--- config.mk ---
export PLATFORM = asap7
export DESIGN_NAME = deserializer_lanes_flat
export DESIGN_NICKNAME = d
export VERILOG_FILES = /design/src/rtl/deserializer_lanes_if.sv /design/src/rtl/deserializer_lanes.sv /design/src/flat_wrapper.sv
export SDC_FILE = /design/constraint.sdc
export NUM_CORES = 1
export LEC_CHECK = 0
export BUFFER_PORTS_ARGS = -buffer_cell BUFx2_ASAP7_75t_R
export CORE_AREA = 1.2 1.2 10.7 10.9
export CORNER = TC
export DETAILED_ROUTE_END_ITERATION = 8
export DIE_AREA = 0 0 11.9 12.1
export GPL_TIMING_DRIVEN = 0
export PLACE_DENSITY = 0.59
export SYNTH_ARGS = -nofsm -noshare
export SYNTH_HDL_FRONTEND = slang
export SYNTH_SLANG_ARGS = --single-unit
--- constraint.sdc ---
# times in ps, capacitances in fF
create_clock -name clk_i -period 260 [get_ports clk_i]
set_input_delay 52 -clock clk_i [delete_from_list [all_inputs] [get_ports clk_i]]
set_output_delay 52 -clock clk_i [all_outputs]
set_load 3 [all_outputs]
--- src/rtl/deserializer_lanes_if.sv ---
// Beat-in / word-out handshake bundle for deserializer_lanes.
// ovf_cnt_o exists only when DESERIALIZER_LANES_OVF_CNT_EN is defined.
interface deserializer_lanes_if #(
    parameter int DATA_W = 16,
    parameter int LANE_W = 1
);
    localparam int LEN_W = $clog2(DATA_W + 1);

    logic [LANE_W-1:0] data_i;
    logic              data_val_i;
    logic              data_last_i;
    logic              data_ready_o;
    logic [DATA_W-1:0] deser_data_o;
    logic [LEN_W-1:0]  deser_len_o;
    logic              deser_data_val_o;
    logic              deser_data_ready_i;

`ifdef DESERIALIZER_LANES_OVF_CNT_EN
    logic [15:0]       ovf_cnt_o;

    modport slave (
        input  data_i, data_val_i, data_last_i, deser_data_ready_i,
        output data_ready_o, deser_data_o, deser_len_o, deser_data_val_o, ovf_cnt_o
    );

    modport master (
        output data_i, data_val_i, data_last_i, deser_data_ready_i,
        input  data_ready_o, deser_data_o, deser_len_o, deser_data_val_o, ovf_cnt_o
    );
`else
    modport slave (
        input  data_i, data_val_i, data_last_i, deser_data_ready_i,
        output data_ready_o, deser_data_o, deser_len_o, deser_data_val_o
    );

    modport master (
        output data_i, data_val_i, data_last_i, deser_data_ready_i,
        input  data_ready_o, deser_data_o, deser_len_o, deser_data_val_o
    );
`endif
endinterface

--- src/rtl/deserializer_lanes.sv ---
// Collects LANE_W-bit beats into DATA_W-bit words with last-flush and output back-pressure.
// Optional stall counter ovf_cnt_o: define DESERIALIZER_LANES_OVF_CNT_EN.
module deserializer_lanes #(
    parameter int DATA_W    = 16,
    parameter int LANE_W    = 1,
    parameter bit MSB_FIRST = 1'b1
) (
    input logic                 clk_i,
    input logic                 srst_n_i,
    deserializer_lanes_if.slave bus
);
    localparam int BEATS = DATA_W / LANE_W;
    localparam int CNT_W = (BEATS > 1) ? $clog2(BEATS) : 1;
    localparam int LEN_W = $clog2(DATA_W + 1);
    localparam logic [CNT_W-1:0] LAST_CNT = CNT_W'(BEATS - 1);

    logic [CNT_W-1:0]  cnt;
    logic [DATA_W-1:0] asm_q;
    logic [DATA_W-1:0] asm_shift;
    logic [DATA_W-1:0] word_aligned;
    logic [LEN_W-1:0]  len_next;
    logic [LEN_W-1:0]  pad;
    logic [DATA_W-1:0] data_q;
    logic [LEN_W-1:0]  len_q;
    logic              val_q;
    logic              ready;
    logic              accept;
    logic              complete;

    assign ready    = !val_q || bus.deser_data_ready_i;
    assign accept   = bus.data_val_i && ready;
    assign complete = accept && ((cnt == LAST_CNT) || bus.data_last_i);
    assign len_next = LEN_W'((int'(cnt) + 1) * LANE_W);
    assign pad      = LEN_W'(DATA_W) - len_next;

    // Partial words are justified toward the end the first beat landed in.
    always_comb begin
        asm_shift    = '0;
        word_aligned = '0;
        if (MSB_FIRST) begin
            asm_shift    = (asm_q << LANE_W) | DATA_W'(bus.data_i);
            word_aligned = asm_shift << pad;
        end else begin
            asm_shift    = (asm_q >> LANE_W) | (DATA_W'(bus.data_i) << (DATA_W - LANE_W));
            word_aligned = asm_shift >> pad;
        end
    end

    always_ff @(posedge clk_i) begin
        if (!srst_n_i) begin
            cnt    <= '0;
            asm_q  <= '0;
            data_q <= '0;
            len_q  <= '0;
            val_q  <= 1'b0;
        end else begin
            if (accept) begin
                if (complete) begin
                    cnt   <= '0;
                    asm_q <= '0;
                end else begin
                    cnt   <= cnt + CNT_W'(1);
                    asm_q <= asm_shift;
                end
            end
            // A fresh word wins over a handshake so consecutive words leave no bubble.
            if (complete) begin
                data_q <= word_aligned;
                len_q  <= len_next;
                val_q  <= 1'b1;
            end else if (val_q && bus.deser_data_ready_i) begin
                val_q  <= 1'b0;
            end
        end
    end

    assign bus.data_ready_o     = ready;
    assign bus.deser_data_o     = data_q;
    assign bus.deser_len_o      = len_q;
    assign bus.deser_data_val_o = val_q;

`ifdef DESERIALIZER_LANES_OVF_CNT_EN
    logic [15:0] ovf_cnt;

    always_ff @(posedge clk_i) begin
        if (!srst_n_i) begin
            ovf_cnt <= '0;
        end else if (bus.data_val_i && !ready && (ovf_cnt != 16'hFFFF)) begin
            ovf_cnt <= ovf_cnt + 16'd1;
        end
    end

    assign bus.ovf_cnt_o = ovf_cnt;
`endif
endmodule

--- src/flat_wrapper.sv ---
// flat-port wrapper written by rule: the top's interface ports become plain ports
module deserializer_lanes_flat 
#(
    parameter int DATA_W    = 16,
    parameter int LANE_W    = 1,
    parameter bit MSB_FIRST = 1'b1
)
  (clk_i, srst_n_i, bus_data_i, bus_data_val_i, bus_data_last_i, bus_deser_data_ready_i, bus_data_ready_o, bus_deser_data_o, bus_deser_len_o, bus_deser_data_val_o);
  deserializer_lanes_if #(.DATA_W(DATA_W), .LANE_W(LANE_W)) bus_i ();
  input logic clk_i;
  input logic srst_n_i;
  input wire logic [$bits(bus_i.data_i)-1:0] bus_data_i;
  input wire logic [$bits(bus_i.data_val_i)-1:0] bus_data_val_i;
  input wire logic [$bits(bus_i.data_last_i)-1:0] bus_data_last_i;
  input wire logic [$bits(bus_i.deser_data_ready_i)-1:0] bus_deser_data_ready_i;
  output wire logic [$bits(bus_i.data_ready_o)-1:0] bus_data_ready_o;
  output wire logic [$bits(bus_i.deser_data_o)-1:0] bus_deser_data_o;
  output wire logic [$bits(bus_i.deser_len_o)-1:0] bus_deser_len_o;
  output wire logic [$bits(bus_i.deser_data_val_o)-1:0] bus_deser_data_val_o;
  assign bus_i.data_i = bus_data_i;
  assign bus_i.data_val_i = bus_data_val_i;
  assign bus_i.data_last_i = bus_data_last_i;
  assign bus_i.deser_data_ready_i = bus_deser_data_ready_i;
  assign bus_data_ready_o = bus_i.data_ready_o;
  assign bus_deser_data_o = bus_i.deser_data_o;
  assign bus_deser_len_o = bus_i.deser_len_o;
  assign bus_deser_data_val_o = bus_i.deser_data_val_o;
  deserializer_lanes #(.DATA_W(DATA_W), .LANE_W(LANE_W), .MSB_FIRST(MSB_FIRST)) u_core (.clk_i(clk_i), .srst_n_i(srst_n_i), .bus(bus_i));
endmodule
==> results of run 1 <==
==> cell type report <==
type,instances,area share
inverters,42,0.0434
well taps,70,0.0474
multi-input cells,206,0.487
plain buffers,25,0.0579
clock inverters,1,0.00169
flip-flops and latches,41,0.278
repair buffers,39,0.0722
clock buffers,7,0.0129
==> path summary, 6_finish.rpt <==
kind | from | endpoint | depth (start not counted)
max | u_core.cnt[0] | u_core.bus.deser_data_o[3] | 7
max reg2reg | u_core.cnt[0] | u_core.bus.deser_data_o[3] | 7
min | bus_data_i | u_core.bus.deser_data_o[0] | 2
min reg2reg | u_core.bus.deser_len_o[4] | u_core.bus.deser_len_o[4] | 2
==> routing by layer <==
| metal | vias up | wire length [um] | GRT usage |
|---|---|---|---|
| M7 | - | 0 | 0 |
| M6 | 0 | 0 | 0 |
| M5 | 0 | 21 | 0.0186 |
| M4 | 17 | 54 | 0.0139 |
| M3 | 129 | 417 | 0.144 |
| M2 | 1627 | 352 | 0.165 |
| M1 | 1184 | - | - |
==> flip-flops by register name (all words and copies together) (netlist names) <==
| name | cells |
|---|---|
| u_core.bus.deser_len_o | 5 |
| u_core.asm_q | 15 |
| u_core.bus.deser_data_val_o | 1 |
| u_core.cnt | 4 |
| u_core.bus.deser_data_o | 16 |
==> kinds of logic after synthesis <==
| group | count (synthesis) | synth area share |
|---|---|---|
| xor+xnor | 2 | 0.00871 |
| compound gates | 106 | 0.315 |
| simple gates | 98 | 0.241 |
| buf+inv | 69 | 0.111 |
| flops | 41 | 0.325 |
==> stage by stage <==
step | total power [W] | util | setup WS (ps) | std cells
final | 0.000358 | 0.482 | -10.5 | 431
after global routing | 0.000367 | 0.482 | -15.8 | 431
after CTS | 0.000355 | 0.477 | -12.9 | 429
after detailed placement | 0.000265 | 0.458 | -29.8 | 414
after global placement | 0.000265 | 0.458 | -29.8 | 414
after floorplan | 0.000252 | - | -14.3 | 316
==> repair_timing <==
action,in CTS,in global routing
pin swaps,3,9
setup buffers,7,3
cloned,0,1
resized for setup,10,9
hold buffers,0,0
setup endpoints to repair,19,30
==> worst register-to-register path, stage delays in order, from the launching register on <==
cell and delay (ps):
DFFHQNx1_ASAP7_75t_R 60, BUFx6f_ASAP7_75t_R 24, OR4x2_ASAP7_75t_R 49, AO21x1_ASAP7_75t_R 31
BUFx6f_ASAP7_75t_R 21, OR3x1_ASAP7_75t_R 29, OR3x1_ASAP7_75t_R 37, NAND2x2_ASAP7_75t_R 12
==> power groups by stage <==
| stage | registers [W] | clock network [W] | logic, W |
|---|---|---|---|
| global route | 0.000191 | 0.000100 | 0.0000764 |
| floorplan | 0.000199 | 0 | 0.0000529 |
| finish | 0.000190 | 0.0000947 | 0.0000733 |
| CTS | 0.000190 | 0.0000953 | 0.0000692 |
| detailed placement | 0.000199 | 0 | 0.0000658 |
| global placement | 0.000199 | 0 | 0.0000658 |
==> layout by cell type (no fill, tap or decap), types with 2 or more instances in the layout <==
cell type / n
AND2x2_ASAP7_75t_R: 21
AND3x1_ASAP7_75t_R: 12
AND4x1_ASAP7_75t_R: 14
AO21x1_ASAP7_75t_R: 21
AO221x1_ASAP7_75t_R: 3
AO22x1_ASAP7_75t_R: 3
AO32x1_ASAP7_75t_R: 10
AOI21x1_ASAP7_75t_R: 5
BUFx2_ASAP7_75t_R: 46
BUFx3_ASAP7_75t_R: 15
BUFx4f_ASAP7_75t_R: 3
BUFx6f_ASAP7_75t_R: 6
DFFHQNx1_ASAP7_75t_R: 41
INVx1_ASAP7_75t_R: 40
INVx2_ASAP7_75t_R: 2
NAND2x1_ASAP7_75t_R: 22
NAND2x2_ASAP7_75t_R: 2
NOR2x1_ASAP7_75t_R: 6
OA211x2_ASAP7_75t_R: 24
OA21x2_ASAP7_75t_R: 33
OAI21x1_ASAP7_75t_R: 3
OAI22x1_ASAP7_75t_R: 2
OR2x2_ASAP7_75t_R: 7
OR3x1_ASAP7_75t_R: 11
==> metrics.log, run 1 <==
[metrics] area enclosed by the die boundary: 144 um^2
[metrics] critical path start-end classification: register to register
[metrics] WP buf/inv: 2
[metrics] Synth area leaders: DFFHQNx1_ASAP7_75t_R (32%), OA21x2_ASAP7_75t_R (9.1%), OA211x2_ASAP7_75t_R (7.6%)
[metrics] y dimension of the die: ~12 um
[metrics] routed via count divided by cell count: 6.86
[metrics] Max rail drop VDD: 0.00270 V
[metrics] area of placed instances: 40.9 um^2
[metrics] width of the die: 11.9 um
[metrics] Num CTS Buffers: 5
[metrics] areal power density over the cells: 8330 nW/um^2
[metrics] CP endpoint kind: register
[metrics] final worst-path cycle share: 1.04
[metrics] Net Sw Frac: 0.291
[metrics] FF-to-FF setup slack: -11 ps
[metrics] Clock Skews: 6.55 ps
[metrics] Seq pwr share: 0.531
[metrics] wire length of the first global-routing pass: between 1000 and 1500 um
[metrics] leading register cell type out of synthesis: DFFHQNx1_ASAP7_75t_R
[metrics] hold violation total from the final report: 0
[metrics] cell family with the largest share of critical-path delay: simple AND/OR/NAND/NOR gates
[metrics] dominant cell type by area after synthesis: DFFHQNx1_ASAP7_75t_R
[metrics] number of fillers in the final layout: 513
[metrics] Internal: 0.000254 W
[metrics] Total Nets Final: 366
[metrics] clock root buffer: BUFx2_ASAP7_75t_R
[metrics] I/O pin count: 29
[metrics] run status: complete, but fails checks
[metrics] critical path fanouts, max: 5
[metrics] Post-DP HPWL: ~640 um
[metrics] final weighted congestion in routability-driven placement: 0.572
[metrics] detailed-route wire length: 845 um
[metrics] Yosys reg bits: 41
[metrics] most frequent cells after synthesis: DFFHQNx1_ASAP7_75t_R (41), INVx1_ASAP7_75t_R (41), OA21x2_ASAP7_75t_R (33), OA211x2_ASAP7_75t_R (24), NAND2x1_ASAP7_75t_R (23)
[metrics] HP Class: input port to register
[metrics] remaining number of nets flagged by the antenna check after routing: 0
[metrics] standard cell core area: 89.3 um^2
[metrics] violations in the final reports: setup timing
[metrics] total negative setup slack: -34.3 ps
[metrics] Skew-Pair Late Insertion Delay: roughly 56 ps
[metrics] CTS H-tree depth: 2
[metrics] Initial DRC Count: 43
[metrics] final-layout worst hold slack: 21.2 ps
[metrics] post-layout instance area: 43.0 um^2
[metrics] crit path DAT: 319 ps
[metrics] leakage power total: 45.3 nW
[metrics] footprint of the multi-input gates: 21.0 um^2
[metrics] Mapped Nets: 322
[metrics] Post-Synthesis Mean Instance Area: about 0.12 um^2
[metrics] Layout Area Growth over Synthesis: 16.9%
[metrics] power share of the combinational group: 0.205
[metrics] worst max-slew margin expressed relative to the limit: 0.729
[metrics] relative contribution of the clock network to total power: 0.264
[metrics] routed wirelength normalized by instance count: 1.96 um
[metrics] fraction of synthesized cell area taken by the top area cell type: 0.325
[metrics] final number of max-transition violations: 0
[metrics] cell at the slowest stage of the critical path: DFFHQNx1_ASAP7_75t_R
[metrics] Rows: 35
[metrics] Fmax achieved: 3700 MHz
[metrics] total congestion overflow after global routing: 0
[metrics] post-synth design cell area: 36.8 um^2
[metrics] transition time at the pin with the least slew margin: 86.7 ps
[metrics] sequential element share of the synthesized area: 0.325
[metrics] initial core utilization: 0.412
[metrics] number of distinct standard cells referenced by the synthesized netlist: 28
[metrics] clock tree from TritonCTS: done
[metrics] reported max-cap violation count: 0
[metrics] Psw: 0.000104 W
[metrics] crit path setup slack, layout: -10.5 ps
[metrics] setup repair after global routing missed its margin: yes
[metrics] vias after detailed routing: 2,957
[metrics] number of cells produced by synthesis: 316
[metrics] required time at the worst-slack endpoint: 309 ps
[metrics] longest individual stage delay on the worst path: ~60 ps
[metrics] vias in the first global route: 2,709
[metrics] largest net degree at the start of global routing: 13
[metrics] Yosys warnings: 1
[metrics] clock period minus worst slack: 271 ps
[metrics] CP Launch Type: register
[metrics] Max clock buf depth: 2
[metrics] diode count: 0
[metrics] residual DRC count: 0
[metrics] DRT Pass-1 Iters: 2
[metrics] final setup vio count: 6
[metrics] Clk pin slew, worst setup/hold paths: about 41 ps
[metrics] fraction of layout cells with a size suffix above 1: 0.465
[metrics] All-Layer GR Usage: 0.0707
[metrics] Critical Path, Cell by Cell: BUFx6f > OR4x2 > AO21x1 > BUFx6f > OR3x1 > OR3x1 > NAND2x2
[metrics] number of buffer cells added on primary ports: 28
[metrics] async set or reset register ratio after synthesis: 0
[metrics] clock sink count: 41
[metrics] Storage cell area: 12.0 um^2
(Power assumes the default switching activity.)
==> inputs of run 2 (changes only) <==
- CORE_AREA: 1.2 1.2 10.7 10.9 -> 1.2 1.2 9.6 9.8
- CTS_CLUSTER_SIZE: default -> 25
- DIE_AREA: 0 0 11.9 12.1 -> 0 0 10.8 11
- PLACE_DENSITY: 0.59 -> 0.77
==> run 2 against run 1 <==
  * The run still ends with setup timing unresolved
  * Clock skew down 1.7 ps
  * Clock power up 22%
  * Via count is 1.2% higher
  * Sequential share of layout area rose by 0.31 points
  * Combinational power decreased by 5.7%
  * Flip-flop and latch count unchanged
  * Wire length down 5.6%
  * Fmax up 3.8%
==> metrics.log, run 2 (synthesis gave the netlist of run 1 again) <==
[metrics] FF-to-FF setup slack: -0.6 ps
[metrics] leakage power total: around 45 nW
[metrics] worst max-slew margin expressed relative to the limit: 0.752
[metrics] pre-CTS setup slack: -29.0 ps
[metrics] Fmax achieved: roughly 3800 MHz
[metrics] uppermost layer routed: M5
[metrics] initial core utilization: 0.529
[metrics] hold violation total from the final report: 0
[metrics] area enclosed by the die boundary: 119 um^2
[metrics] RR Endpoint: u_core.bus.deser_data_o[14]
[metrics] final number of max-transition violations: 0
[metrics] CTS H-tree depth: 2
[metrics] I/O pin count: 29
[metrics] standard cell core area: around 70 um^2
[metrics] CP endpoint kind: register
[metrics] count of non-filler cells in the finished layout: 422
[metrics] commonest cells after routing, fill and taps aside: BUFx2_ASAP7_75t_R (51), INVx1_ASAP7_75t_R (41), DFFHQNx1_ASAP7_75t_R (41)
[metrics] largest net degree at the start of global routing: 13
[metrics] setup repair after global routing missed its margin: yes
[metrics] count of placed standard cells including taps: between 400 and 500
[metrics] Clock Skews: slightly below 5 ps
[metrics] Rows: 31
[metrics] routed wirelength normalized by instance count: 1.89 um
[metrics] crit path DAT: 314 ps
[metrics] clock tree from TritonCTS: done
[metrics] detailed-route wire length: 798 um
[metrics] violations in the final reports: setup timing
[metrics] Max rail drop VDD: 0.00262 V
[metrics] critical path capture point: u_core.bus.deser_data_o[14]
[metrics] reported max-cap violation count: 0
[metrics] DRT Pass-1 Iters: 6
[metrics] clock sink count: 41
[metrics] transition time at the pin with the least slew margin: 79.4 ps
[metrics] routed via count divided by cell count: 7.09
[metrics] final worst-path cycle share: 1.00
[metrics] crit path launch: u_core.cnt[1]
[metrics] All-Layer GR Usage: 0.0815
[metrics] fraction of layout cells with a size suffix above 1: 0.458
[metrics] diode count: 0
[metrics] run status: complete, but fails checks
[metrics] Max clock buf depth: 2
[metrics] Num CTS Buffers: 5
[metrics] critical path fanouts, max: 10
[metrics] crit path setup slack, layout: -0.643 ps
[metrics] vias after detailed routing: between 2,000 and 3,000
[metrics] Clk pin slew, worst setup/hold paths: 39 ps
[metrics] y dimension of the die: 11 um
[metrics] required time at the worst-slack endpoint: 313 ps
[metrics] width of the die: around 11 um
[metrics] total congestion overflow after global routing: 0
[metrics] FF-to-FF Start: u_core.cnt[1]
[metrics] clock root buffer: BUFx2_ASAP7_75t_R
[metrics] remaining number of nets flagged by the antenna check after routing: 0
[metrics] number of flip-flops under the largest register name: 16
[metrics] Skew-Pair Late Insertion Delay: around 54 ps
[metrics] total routed wire length on the M2 layer: 303 um
[metrics] Layout Area Growth over Synthesis: 15.6%
[metrics] Routed M3 length: ~380 um
[metrics] number of buffer cells added on primary ports: 28
[metrics] hold buffer count at CTS: 0
[metrics] Initial DRC Count: 61
[metrics] critical path start-end classification: register to register
[metrics] cells on worst reg2reg path: 6
[metrics] wire length of the first global-routing pass: 1250 um
[metrics] CP Launch Type: register
[metrics] most common library cell in the layout ignoring fill and taps: BUFx2_ASAP7_75t_R
[metrics] HP Class: input port to register
[metrics] residual DRC count: 0
[metrics] final setup vio count: 1
[metrics] M4 wire length: 79 um
[metrics] Post-DP HPWL: 589 um
[metrics] total negative setup slack: -0.643 ps
[metrics] final weighted congestion in routability-driven placement: 0.582
[metrics] areal power density over the cells: slightly below 9000 nW/um^2
[metrics] Total Nets Final: 365
[metrics] vias in the first global route: approximately 2,700
[metrics] clock period minus worst slack: 261 ps
[run 2: cell types whose count changed in the layout (fill, tap and decap cells not counted), moves of 2 or more]
| cell | change |
|---|---|
| BUFx10_ASAP7_75t_R | +2 |
| BUFx2_ASAP7_75t_R | +5 |
| BUFx4f_ASAP7_75t_R | -3 |
| BUFx3_ASAP7_75t_R | -3 |
[run 2: per-stage QoR]
step / power, W / hold WS (ps) / utilization / instance area, um^2
2_1_floorplan: 0.000252 / 59.0 / - / 36.8
3_3_place_gp: 0.000263 / 65.8 / 0.584 / 40.7
3_5_place_dp: 0.000264 / 66.3 / 0.584 / 40.7
4_1_cts: 0.000376 / 22.6 / 0.612 / 42.6
5_1_grt: 0.000383 / 21.6 / 0.611 / 42.6
6_report: 0.000376 / 21.4 / 0.611 / 42.6
[run 2: layout make-up]
class / instances / area [um^2]
sequential: 41 / 12.0
tap: 62 / 1.81
clock buffer: 8 / 0.846
inverter: 42 / 1.85
fill: 398 / 27.0
timing repair buffer: 39 / 3.11
buffer: 24 / 2.10
multi-input combinational: 206 / 20.9
[run 2: where the power goes]
group / switching, W / internal (W)
combinational: 0.0000386 / 0.0000305
clock: 0.0000607 / 0.0000554
sequential: 0.00000187 / 0.000189
total: 0.000101 / 0.000275
[run 2: how the worst min path moves through the flow]
stage                               from                    endpoint  slack, ps  cells after the start
2_1_floorplan                 bus_data_i  u_core.bus.deser_data_o[0]         59                      1
3_3_place_gp   u_core.bus.deser_len_o[4]   u_core.bus.deser_len_o[4]         66                      2
3_5_place_dp   u_core.bus.deser_len_o[4]   u_core.bus.deser_len_o[4]         66                      2
4_1_cts                       bus_data_i  u_core.bus.deser_data_o[0]         23                      2
5_1_grt                       bus_data_i  u_core.bus.deser_data_o[0]         22                      2
6_report                      bus_data_i  u_core.bus.deser_data_o[0]         21                      2
[run 2: repair_timing]
action	CTS	global route
resized for setup	9	1
setup buffers	7	3
gates cloned	1	0
pin swaps	2	3
endpoints found under the setup margin	20	18
[run 2: critical path: stages, from the launching register on]
cell                  delay [ps]
DFFHQNx1_ASAP7_75t_R          64
BUFx3_ASAP7_75t_R             34
BUFx2_ASAP7_75t_R             37
OA211x2_ASAP7_75t_R           38
OR3x1_ASAP7_75t_R             29
AO21x1_ASAP7_75t_R            20
OA211x2_ASAP7_75t_R           34
[run 2: metal layers]
layer	GRT usage	up-vias
M7	0	-
M2	0.180	1600
M1	-	1182
M5	0.0264	0
M6	0	0
M4	0.0223	32
M3	0.167	178
==> inputs of run 3 (changes only) <==
- GPL_TIMING_DRIVEN: 0 -> 1
==> run 3 against run 2 <==
  * The flow now finishes without violations
  * Non-clock buffer count shrank 11
  * Utilization decreased by 1.0 points
  * First-iteration DRC count increased by 44%
  * Via count is 3.5% lower
  * Wire length down 9.8%
  * Die area unchanged
  * Cell count shrank 2.6%
  * Global-route usage decreased by 0.80 points
  * Fmax up 0.72%
  * Critical path depth unchanged
  * Combinational power fell by 4.3%
  * Clock power about the same
==> metrics.log, run 3 (synthesis gave the netlist of run 1 again) <==
[metrics] clock period minus worst slack: 259 ps
[metrics] critical path fanouts, max: 24
[metrics] area enclosed by the die boundary: 119 um^2
[metrics] Fmax achieved: 3860 MHz
[metrics] setup repair after global routing missed its margin: yes
[metrics] routed via count divided by cell count: 7.03
[metrics] hold violation total from the final report: 0
[metrics] crit path DAT: between 300 and 400 ps
[metrics] total congestion overflow after global routing: 0
[metrics] required time at the worst-slack endpoint: 313 ps
[metrics] Num CTS Buffers: 5
[metrics] final setup vio count: 0
[metrics] diode count: 0
[metrics] most common library cell in the layout ignoring fill and taps: DFFHQNx1_ASAP7_75t_R
[metrics] total routed wire length on the M2 layer: ~280 um
[metrics] clock tree from TritonCTS: done
[metrics] hold buffer count at CTS: 0
[metrics] y dimension of the die: 11 um
[metrics] Routed M3 length: 349 um
[metrics] reported max-cap violation count: 0
[metrics] detailed-route wire length: 720 um
[metrics] transition time at the pin with the least slew margin: approximately 56 ps
[metrics] final worst-path cycle share: 0.995
[metrics] HP Class: input port to register
[metrics] CTS H-tree depth: 2
[metrics] All-Layer GR Usage: 0.0736
[metrics] wire length of the first global-routing pass: roughly 1100 um
[metrics] routed wirelength normalized by instance count: 1.75 um
[metrics] Clock Skews: 5.42 ps
[metrics] clock root buffer: BUFx2_ASAP7_75t_R
[metrics] area of placed instances: approximately 40 um^2
[metrics] Max rail drop VDD: 0.00320 V
[metrics] standard cell core area: 69.6 um^2
[metrics] final number of max-transition violations: 0
[metrics] Post-DP HPWL: ~530 um
[metrics] DRT Pass-1 Iters: 2
[metrics] leakage power total: around 44 nW
[metrics] number of flip-flops under the largest register name: 16
[metrics] M4 wire length: around 74 um
[metrics] share of the core filled with cells in the final layout: 0.601
[metrics] Rows: 31
[metrics] commonest cells after routing, fill and taps aside: DFFHQNx1_ASAP7_75t_R (41), INVx1_ASAP7_75t_R (40), BUFx2_ASAP7_75t_R (34)
[metrics] Max clock buf depth: 2
[metrics] worst max-slew margin expressed relative to the limit: 0.826
[metrics] CP Launch Type: register
[metrics] I/O pin count: 29
[metrics] areal power density over the cells: 8930 nW/um^2
[metrics] Skew-Pair Late Insertion Delay: ~54 ps
[metrics] clock sink count: 41
[metrics] initial core utilization: 0.529
[metrics] final weighted congestion in routability-driven placement: 0.591
[metrics] Total Nets Final: 354
[metrics] vias in the first global route: 2,542
[metrics] Clk pin slew, worst setup/hold paths: 38 ps
[metrics] number of fillers in the final layout: 370
[metrics] number of buffer cells added on primary ports: 28
[metrics] largest net degree at the start of global routing: 48
[metrics] Layout Area Growth over Synthesis: 13.7%
[metrics] run status: finished, final reports clean
[metrics] critical path start-end classification: register to register
[metrics] remaining number of nets flagged by the antenna check after routing: 0
[metrics] width of the die: 10.8 um
[metrics] fraction of layout cells with a size suffix above 1: 0.453
[metrics] CP endpoint kind: register
[metrics] residual DRC count: 0
[metrics] post-layout instance area: around 42 um^2
[metrics] vias after detailed routing: 2,888
[metrics] Initial DRC Count: 88
-- run 3: critical path, stage by stage (launching register included) --
cell and delay, ps:
DFFHQNx1_ASAP7_75t_R 70, BUFx10_ASAP7_75t_R 36, NAND2x2_ASAP7_75t_R 12, OA211x2_ASAP7_75t_R 41, OR3x1_ASAP7_75t_R 32, AO21x1_ASAP7_75t_R 23, OA211x2_ASAP7_75t_R 35
-- run 3: per-layer routing --
metal	global-route usage	share of wire	up-vias
M1	-	-	1160
M7	0	0	-
M4	0.0171	0.10	17
M5	0.0219	0.028	0
M2	0.173	0.38	1525
M3	0.145	0.48	186
M6	0	0	0
-- run 3: worst paths after layout --
check	start	to	slack, ps	cells after the start
hold reg to reg	u_core.bus.deser_data_o[6]	u_core.bus.deser_data_o[6]	66	2
setup / recovery	u_core.cnt[1]	u_core.bus.deser_data_o[14]	1	6
hold / removal	bus_data_i	u_core.bus.deser_data_o[0]	22	2
setup reg to reg	u_core.cnt[1]	u_core.bus.deser_data_o[14]	1	6
-- run 3: repair_timing --
| action | in CTS | in global routing |
|---|---|---|
| resized for setup | 1 | 7 |
| pin swaps | 0 | 1 |
| setup buffers | 2 | 0 |
| cloned | 0 | 1 |
| setup endpoints to repair | 4 | 12 |
-- run 3: through the flow --
stage	setup TNS [ps]	total power, W	hold slack [ps]	instances	setup slack [ps]
after detailed placement	0	0.000262	66.9	400	1.26
final	0	0.000374	22.0	411	1.21
after CTS	0	0.000372	21.2	410	2.52
after global placement	0	0.000262	66.4	400	2.27
after global routing	-5.32	0.000381	18.5	411	-2.23
after floorplan	-37.8	0.000252	59.0	316	-14.3
-- run 3: area by class of cell --
| cell class | instances | area (um^2) | share of cell area |
|---|---|---|---|
| clock buffers | 8 | 0.846 | 0.0202 |
| repair buffers | 52 | 4.36 | 0.104 |
| multi-input cells | 206 | 21.0 | 0.502 |
| inverters | 42 | 1.87 | 0.0446 |
| well taps | 62 | 1.81 | 0.0432 |
| flip-flops and latches | 41 | 12.0 | 0.286 |
-- run 3: power by group --
| part | leakage [nW] | internal, W | total [W] | switching [W] |
|---|---|---|---|---|
| registers | 9.01 | 0.000189 | 0.000191 | 0.00000213 |
| clock network | 1.02 | 0.0000555 | 0.000117 | 0.0000612 |
| logic | 33.6 | 0.0000296 | 0.0000661 | 0.0000365 |
| total | 43.7 | 0.000274 | 0.000374 | 0.0000998 |
